===== src/rtl/lsu_pkg.sv =====
// rtl/lsu_pkg.sv - funct3 codes, LSU state encoding and access legality check
package lsu_pkg;

  localparam logic [2:0] F3_B  = 3'd0;
  localparam logic [2:0] F3_H  = 3'd1;
  localparam logic [2:0] F3_W  = 3'd2;
  localparam logic [2:0] F3_BU = 3'd4;
  localparam logic [2:0] F3_HU = 3'd5;

  typedef enum logic [2:0] {
    S_IDLE,
    S_RD,
    S_CAP,
    S_WR,
    S_RESP
  } lsu_state_t;

  // Unsigned widths exist only for loads; halfwords need addr[0]=0, words addr[1:0]=0.
  function automatic logic access_illegal(input logic       we,
                                          input logic [2:0] funct3,
                                          input logic [1:0] addr_lo);
    logic ill;
    case (funct3)
      F3_B:    ill = 1'b0;
      F3_H:    ill = addr_lo[0];
      F3_W:    ill = (addr_lo != 2'b00);
      F3_BU:   ill = we;
      F3_HU:   ill = we | addr_lo[0];
      default: ill = 1'b1;
    endcase
    return ill;
  endfunction

endpackage


===== src/rtl/lsu_align.sv =====
// rtl/lsu_align.sv - combinational load lane extract/extend and store lane merge
module lsu_align
  import lsu_pkg::*;
(
  input  logic [31:0] rdata,
  input  logic [31:0] wdata,
  input  logic [1:0]  addr_lo,
  input  logic [2:0]  funct3,
  output logic [31:0] load_data,
  output logic [31:0] store_word
);

  logic [7:0]  byte_v;
  logic [15:0] half_v;
  logic [4:0]  byte_sh;

  always_comb begin
    byte_sh = {addr_lo, 3'b000};
    byte_v  = rdata[byte_sh +: 8];
    half_v  = addr_lo[1] ? rdata[31:16] : rdata[15:0];

    case (funct3)
      F3_B:    load_data = {{24{byte_v[7]}}, byte_v};
      F3_H:    load_data = {{16{half_v[15]}}, half_v};
      F3_BU:   load_data = {24'h000000, byte_v};
      F3_HU:   load_data = {16'h0000, half_v};
      default: load_data = rdata;
    endcase

    store_word = rdata;
    case (funct3)
      F3_B: store_word[byte_sh +: 8] = wdata[7:0];
      F3_H: begin
        if (addr_lo[1]) store_word[31:16] = wdata[15:0];
        else            store_word[15:0]  = wdata[15:0];
      end
      default: store_word = wdata;
    endcase
  end

endmodule


===== src/rtl/data_mem_lsu.sv =====
// rtl/data_mem_lsu.sv - RV32I load/store unit driving the word-wide RAM data port
module data_mem_lsu
  import lsu_pkg::*;
#(
  parameter int DATA_WIDTH = 32,
  parameter int ADDR_WIDTH = 32
) (
  input  logic                  clk,
  input  logic                  rst_n,
  input  logic                  req_valid,
  output logic                  req_ready,
  input  logic                  req_we,
  input  logic [2:0]            req_funct3,
  input  logic [ADDR_WIDTH-1:0] req_addr,
  input  logic [DATA_WIDTH-1:0] req_wdata,
  output logic                  resp_valid,
  output logic [DATA_WIDTH-1:0] resp_rdata,
  output logic                  resp_err,
  output logic [ADDR_WIDTH-1:0] mem_addr,
  output logic [DATA_WIDTH-1:0] mem_wdata,
  output logic                  mem_we,
  input  logic [DATA_WIDTH-1:0] mem_rdata
);

  lsu_state_t            state_q, state_d;
  logic                  we_q, we_d;
  logic [2:0]            funct3_q, funct3_d;
  logic [ADDR_WIDTH-1:0] addr_q, addr_d;
  logic [DATA_WIDTH-1:0] wdata_q, wdata_d;
  logic [DATA_WIDTH-1:0] rdata_q, rdata_d;
  logic                  err_q, err_d;
  logic [DATA_WIDTH-1:0] load_data;
  logic [DATA_WIDTH-1:0] store_word;

  lsu_align u_align (
    .rdata      (mem_rdata),
    .wdata      (wdata_q),
    .addr_lo    (addr_q[1:0]),
    .funct3     (funct3_q),
    .load_data  (load_data),
    .store_word (store_word)
  );

  always_comb begin
    state_d  = state_q;
    we_d     = we_q;
    funct3_d = funct3_q;
    addr_d   = addr_q;
    wdata_d  = wdata_q;
    rdata_d  = rdata_q;
    err_d    = 1'b0;

    case (state_q)
      S_IDLE: begin
        if (req_valid) begin
          we_d     = req_we;
          funct3_d = req_funct3;
          addr_d   = req_addr;
          wdata_d  = req_wdata;
          if (access_illegal(req_we, req_funct3, req_addr[1:0])) begin
            state_d = S_RESP;
            err_d   = 1'b1;
            rdata_d = '0;
          end else if (req_we && (req_funct3 == F3_W)) begin
            state_d = S_WR;
          end else begin
            state_d = S_RD;
          end
        end
      end
      S_RD: state_d = S_CAP;
      S_CAP: begin
        // wdata_q is reused to hold the merged word for the write cycle.
        if (we_q) begin
          wdata_d = store_word;
          state_d = S_WR;
        end else begin
          rdata_d = load_data;
          state_d = S_RESP;
        end
      end
      S_WR: begin
        rdata_d = '0;
        state_d = S_RESP;
      end
      default: state_d = S_IDLE;
    endcase
  end

  always_ff @(posedge clk) begin
    if (!rst_n) begin
      state_q  <= S_IDLE;
      we_q     <= 1'b0;
      funct3_q <= 3'd0;
      addr_q   <= '0;
      wdata_q  <= '0;
      rdata_q  <= '0;
      err_q    <= 1'b0;
    end else begin
      state_q  <= state_d;
      we_q     <= we_d;
      funct3_q <= funct3_d;
      addr_q   <= addr_d;
      wdata_q  <= wdata_d;
      rdata_q  <= rdata_d;
      err_q    <= err_d;
    end
  end

  assign req_ready  = (state_q == S_IDLE);
  assign resp_valid = (state_q == S_RESP);
  assign resp_err   = err_q;
  assign resp_rdata = rdata_q;
  assign mem_addr   = {addr_q[ADDR_WIDTH-1:2], 2'b00};
  assign mem_wdata  = wdata_q;
  assign mem_we     = (state_q == S_WR);

endmodule


===== config.mk =====
export PLATFORM = ihp-sg13g2
export DESIGN_NAME = data_mem_lsu
export DESIGN_NICKNAME = d
export VERILOG_FILES = /design/src/rtl/lsu_pkg.sv /design/src/rtl/lsu_align.sv /design/src/rtl/data_mem_lsu.sv
export SDC_FILE = /design/constraint.sdc
export NUM_CORES = 1
export LEC_CHECK = 0
export CORE_UTILIZATION = 55
export DETAILED_ROUTE_END_ITERATION = 10
export DONT_BUFFER_PORTS = 1
export GPL_TIMING_DRIVEN = 0
export PLACE_DENSITY_LB_ADDON = 0.3
export SYNTH_ARGS = -nofsm -noshare
export SYNTH_HDL_FRONTEND = slang
export SYNTH_SLANG_ARGS = --single-unit

===== constraint.sdc =====
create_clock -name clk -period 2.1 [get_ports clk]
set_clock_uncertainty 0.15 [all_clocks]
set_input_delay 0.315 -clock clk [delete_from_list [all_inputs] [get_ports clk]]
set_output_delay 0.315 -clock clk [all_outputs]
set_load 0.05 [all_outputs]

==> flow_summary.json, run 1 <==
{
  "fp.dieW_um": 175,
  "switchingPower_mw": 1.19,
  "cts_buffer_depth": 2,
  "numCtsBuffers": 17,
  "fmax_ghz": 0.500,
  "regArea_sq_um": 5090,
  "drc_errors": 0,
  "place.gp.congestion": 0.566,
  "ys_types": 33,
  "syn_inst": 708,
  "netlist_area_sq_um": 10800,
  "placementRows": 36,
  "drv_fanout": 1,
  "grtUsageTotal_pct": 12.7,
  "fp.dieH_um": 175,
  "io_buffers": 0,
  "p_leak_nw": 435,
  "yosysWarnings": 1,
  "path_clk_slew_ns": 0.03,
  "die_area_sq_um": 30600,
  "crit_path_max_fanout": 8,
  "io-pin-count": 203,
  "finalCriticalPeriod_ns": 2.00,
  "fin_util_pct": 70.4,
  "violations": "fanout limit",
  "finalSetupTns_ns": 0,
  "nNetsFinal": 1022,
  "sw_frac_of_total_pct": 21.8,
  "antenna_found_initial": 0,
  "clock_latency_ns": 0.31,
  "core_area_sq_um": 18900,
  "routedWlPerCell_um": 31.6,
  "via_per_inst": 6.28,
  "dp_slack_ns": 0.0583,
  "cap_violations": 0,
  "grt_start_max_net_pins": 17,
  "clkPwrFrac_pct": 32.1,
  "grt_pass1_vias": 5740,
  "critical_path_class": "reg -> reg",
  "dp_cells": 854,
  "syn_avg_cell_area_sq_um": 15.2,
  "arrival_ns": 2.03,
  "crit_path_start_kind": "register",
  "multi_input_area_sq_um": 4560,
  "synth_top_cell_by_area": "dfrbpq_1",
  "slew_headroom_pct": 70.2,
  "start_util_pct": 56.8,
  "first_iter_violations": 529,
  "globalRouteOverflowTotal": 0,
  "yosys.area.top_type_share_pct": 47.4,
  "diodes": 0,
  "required_ns": 2.13,
  "cts_root_buf": "buf_8",
  "tap-cell-count": 0,
  "power_density_nw_per_um2": 408,
  "dp_hpwl_mm": 23.4,
  "wl_mm": 29.2,
  "synth_most_common_cell": "nand2_1",
  "area_growth_pct": 24.1,
  "status": "finished, violations left",
  "crit_path_end_kind": "register",
  "final.period_utilization_pct": 95.3,
  "rsz0062_at_grt": "no",
  "fin_cells": 925,
  "hold_path.class": "in -> reg",
  "whs_ns": 0.0321,
  "fill_cells": 898,
  "cts_htree_levels": 4,
  "via_count": 5812,
  "worst_slack_ns": 0.0997,
  "ys.flop_type": "dfrbpq_1",
  "synthTopCellsByCount": "107 x nand2_1, 104 x dfrbpq_1, 92 x o21ai_1, 78 x a21oi_1, 51 x buf_1",
  "clock_sinks": 104,
  "setup_viol": 0,
  "drive_above_1_share_pct": 7.57,
  "cts_tree": "done",
  "power_frac_comb_pct": 12.5,
  "cellInternalPower_mw": 4.25,
  "seqPwrFrac_pct": 55.4,
  "drv_slew": 0,
  "report.final.hold_viol_count": 0,
  "peakVddDrop_mv": 13.2,
  "drtAntennaViolNets": 0,
  "grt_pass1_wl_mm": 43.2,
  "yosysSeqAreaShare_pct": 47.4,
  "netlist_top_cells_area": "dfrbpq_1 47%, o21ai_1 7.8%, nand2_1 7.2%",
  "ys_ff_latch": 104,
  "worst_pin_slew_ns": 0.747,
  "dr.pass1.iters": 5
}
## area by class of cell
cell class | instances | area share, %
sequential | 104 | 38.2
multi-input combinational | 470 | 34.2
timing repair buffer | 88 | 7.79
buffer | 88 | 6.31
tie | 106 | 5.77
clock buffer | 17 | 5.62
inverter | 44 | 1.80
clock inverter | 8 | 0.326
## registers in the layout, indices dropped and copies added, names as in the netlist
signal and count:
addr_q 32, funct3_q 3, mem_wdata 32, resp_err 1, resp_rdata 32, state_q 3
we_q 1
## power groups by stage
stage	Sequential, mW	Combinational, mW	Clock, mW
2_1_floorplan	3.00	0.474	0
4_1_cts	3.01	0.660	1.78
3_5_place_dp	3.04	0.603	0
6_report	3.01	0.678	1.75
3_3_place_gp	3.03	0.555	0
5_1_grt	3.02	0.733	1.85
## worst paths after layout
| path | cells past startpoint | end | slack [ns] | from |
|---|---|---|---|---|
| min reg2reg | 2 | addr_q[22] | 0.14 | addr_q[22] |
| min | 2 | mem_wdata[28] | 0.03 | req_wdata[28] |
| max reg2reg | 9 | resp_rdata[30] | 0.1 | state_q[2] |
| max | 9 | resp_rdata[30] | 0.1 | state_q[2] |
## cells by family (layout without fill, tap and decap cells)
logic type      count (synthesis)  after routing  share of synthesized area, %
mux                            14             14                          2.73
buf+inv                       132            245                          10.1
simple gates                  210            210                          16.5
compound gates                246            246                          23.2
other cells                     2            106                         0.135
flops                         104            104                          47.4
## placed cells by master (no fill, tap or decap), types with 16 or more instances in the layout
cell type and instances:
a21oi_1 78, buf_2 23, and2_1 30, dlygate4sd3_1 44, buf_16 16, a21o_1 28
nand2_1 107, nand2b_1 16, o21ai_1 92, inv_1 52, buf_1 94, tiehi 104
a221oi_1 17, dfrbpq_1 104, a22oi_1 27
## routing by layer
metal / part of all wire [%] / routed length [um] / track usage (%) / vias to the layer above
Metal1: - / - / - / 2807
Metal2: 47 / 13800 / 31.0 / 2713
Metal3: 46 / 13400 / 20.7 / 282
Metal4: 6.5 / 1900 / 0.473 / 10
Metal5: 0.18 / 52 / 0 / -
## worst max-delay path: stages, from the launching register on
cell and delay [ns]:
dfrbpq_1 0.23, nor3_2 0.47, o21ai_1 0.18, nand4_1 0.11
nand2_1 0.09, buf_4 0.10, buf_1 0.17, buf_8 0.12
buf_1 0.15, o21ai_1 0.11
## metrics by stage
stage / cell area, sq um / power (mW)
floorplan: 11500 / 3.48
global placement: 11500 / 3.59
detailed placement: 11800 / 3.64
CTS: 13300 / 5.45
global route: 13300 / 5.61
finish: 13300 / 5.44
## timing repair
action	in CTS	in global routing
setup buffers	0	2
hold buffers	44	0
resized for setup	0	1
endpoints found under the hold margin	44	0
setup endpoints to repair	0	16
Note: power is estimated with default switching activity, not from simulation.
==> run 2: changes to the inputs <==
- ABC_AREA: unset -> 1
==> flow_summary.json, run 2 <==
{
  "cts_buffer_depth": 2,
  "crit_path_end_kind": "register",
  "netlist_top_cells_area": "dfrbpq_1 46%, nand2_1 13%, a21oi_1 9.7%",
  "setup_viol": 0,
  "clock_sinks": 104,
  "wl_metal4_mm": 1.67,
  "p_leak_nw": 469,
  "netlist_area_sq_um": 11100,
  "hp-start": "mem_rdata[23]",
  "switchingPower_mw": 1.38,
  "grt_pass1_vias": 6090,
  "synth_mux_area_share_pct": 0,
  "crit_path_start_kind": "register",
  "tap-cell-count": 0,
  "wl_mm": 29.2,
  "synth_compound_area_share_pct": 17.9,
  "ys_types": 27,
  "finalCriticalPeriod_ns": 1.99,
  "clock_latency_ns": 0.29,
  "yosys.area.top_type_share_pct": 46.0,
  "dp_cells": 986,
  "violations": "fanout limit",
  "start_util_pct": 55.9,
  "routedWlPerCell_um": 28.5,
  "yosysWarnings": 1,
  "cts_htree_levels": 4,
  "worst_pin_slew_ns": 0.775,
  "io_buffers": 0,
  "r2r_start": "state_q[0]",
  "grt_start_max_net_pins": 17,
  "slew_headroom_pct": 69.1,
  "final.period_utilization_pct": 94.6,
  "drtAntennaViolNets": 0,
  "synth_simple_gate_area_share_pct": 25.2,
  "synth_most_common_cell": "nand2_1",
  "fp.dieH_um": 177,
  "seqPwrFrac_pct": 54.4,
  "globalRouteOverflowTotal": 0,
  "sw_frac_of_total_pct": 24.3,
  "first_iter_violations": 536,
  "core_area_sq_um": 19800,
  "critical_path_class": "reg -> reg",
  "report.final.hold_viol_count": 0,
  "diodes": 0,
  "finalSetupTns_ns": 0,
  "path_clk_slew_ns": 0.03,
  "synth_top_cell_by_area": "dfrbpq_1",
  "fmax_ghz": 0.503,
  "drc_errors": 0,
  "syn_avg_cell_area_sq_um": 13.4,
  "peakVddDrop_mv": 9.27,
  "power_density_nw_per_um2": 429,
  "area_growth_pct": 19.3,
  "fin_cells": 1024,
  "synthTopCellsByCount": "197 x nand2_1, 118 x a21oi_1, 104 x dfrbpq_1, 79 x o21ai_1, 73 x inv_1",
  "grt_pass1_wl_mm": 43.5,
  "ys.flop_type": "dfrbpq_1",
  "numCtsBuffers": 17,
  "wl_metal2_mm": 14.6,
  "grtUsageTotal_pct": 12.5,
  "power.total_mw": 5.67,
  "arrival_ns": 2.00,
  "synthXorXnorAreaFrac_pct": 0,
  "syn_inst": 828,
  "fp.dieW_um": 177,
  "required_ns": 2.12,
  "yosysSeqAreaShare_pct": 46.0,
  "via_count": 6045,
  "cellInternalPower_mw": 4.29,
  "place.gp.congestion": 0.552,
  "drv_fanout": 1,
  "via_per_inst": 5.90,
  "drv_slew": 0,
  "antenna_found_initial": 0,
  "synth_comb_area_leader": "simple AND/OR/NAND/NOR gates",
  "power_frac_comb_pct": 14.6,
  "crit_start": "state_q[0]",
  "crit_path_max_fanout": 8,
  "cts_root_buf": "buf_8",
  "layout_common_cells": "197 x nand2_1, 124 x buf_1, 118 x a21oi_1",
  "io-pin-count": 203,
  "dp_hpwl_mm": 23.8,
  "nNetsFinal": 1121,
  "cap_violations": 0,
  "die_area_sq_um": 31300,
  "final_common_cell": "nand2_1",
  "dr.pass1.iters": 5,
  "wl_metal3_mm": 12.9,
  "rsz0062_at_grt": "no",
  "status": "finished, violations left",
  "hold_path.class": "in -> reg",
  "drive_above_1_share_pct": 6.35,
  "clkPwrFrac_pct": 31.0,
  "placementRows": 37,
  "cts_tree": "done",
  "ys_ff_latch": 104
}
## run 2: metal layers
| metal | track usage, % | part of all wire (%) |
|---|---|---|
| Metal2 | 31.4 | 50 |
| Metal4 | 0.520 | 5.7 |
| Metal3 | 19.5 | 44 |
| Metal5 | 0 | 0.099 |
## run 2: area by class of cell
type / instances / area, sq um
timing repair buffer: 67 / 595
buffer: 90 / 782
clock buffer: 17 / 749
fill: 1062 / 6580
tie: 106 / 769
inverter: 75 / 412
clock inverter: 8 / 43.5
multi-input combinational: 557 / 4770
sequential: 104 / 5090
## run 2: per-stage QoR
step | util, % | hold slack [ns] | worst slack, ns | instance area (sq um)
4_1_cts | 66.7 | 0.00112 | 0.133 | 13200
3_5_place_dp | 61.7 | 0.128 | 0.168 | 12200
3_3_place_gp | 59.7 | 0.123 | 0.318 | 11800
5_1_grt | 66.8 | 0.00233 | 0.00576 | 13200
2_1_floorplan | - | 0.113 | 0.550 | 11800
6_report | 66.8 | 0.0173 | 0.113 | 13200
## run 2: worst paths after layout
check	cells after the start	slack (ns)	to
worst max-delay path	10	0.11	mem_wdata[14]
worst min-delay path	2	0.02	mem_wdata[23]
worst max register to register	10	0.11	mem_wdata[14]
worst min register to register	2	0.13	addr_q[14]
## run 2: power groups by stage
| stage | clock, mW | sequential, mW | combinational [mW] |
|---|---|---|---|
| 3_5_place_dp | 0 | 3.11 | 0.792 |
| 4_1_cts | 1.78 | 3.09 | 0.813 |
| 5_1_grt | 1.85 | 3.10 | 0.909 |
| 2_1_floorplan | 0 | 3.08 | 0.611 |
| 6_report | 1.76 | 3.09 | 0.827 |
| 3_3_place_gp | 0 | 3.11 | 0.738 |
## run 2: what timing repair did
| action | 4_1_cts | 5_1_grt |
|---|---|---|
| hold endpoints to repair | 12 | 0 |
| gates resized for setup | 0 | 0 |
| setup endpoints to repair | 0 | 2 |
| hold buffers | 12 | 0 |
| setup buffers | 0 | 1 |
## run 2: cells by family after synthesis
family | count (synthesis)
buf+inv | 165
flops | 104
other cells | 2
compound gates | 214
simple gates | 343
## run 2: critical path, stage by stage (launching register included)
cell	delay, ns
dfrbpq_1	0.17
buf_2	0.10
nor3_2	0.40
nand2_1	0.20
a21oi_2	0.10
buf_4	0.13
nand2_2	0.15
buf_8	0.12
buf_1	0.14
a21oi_2	0.08
nor2b_1	0.12
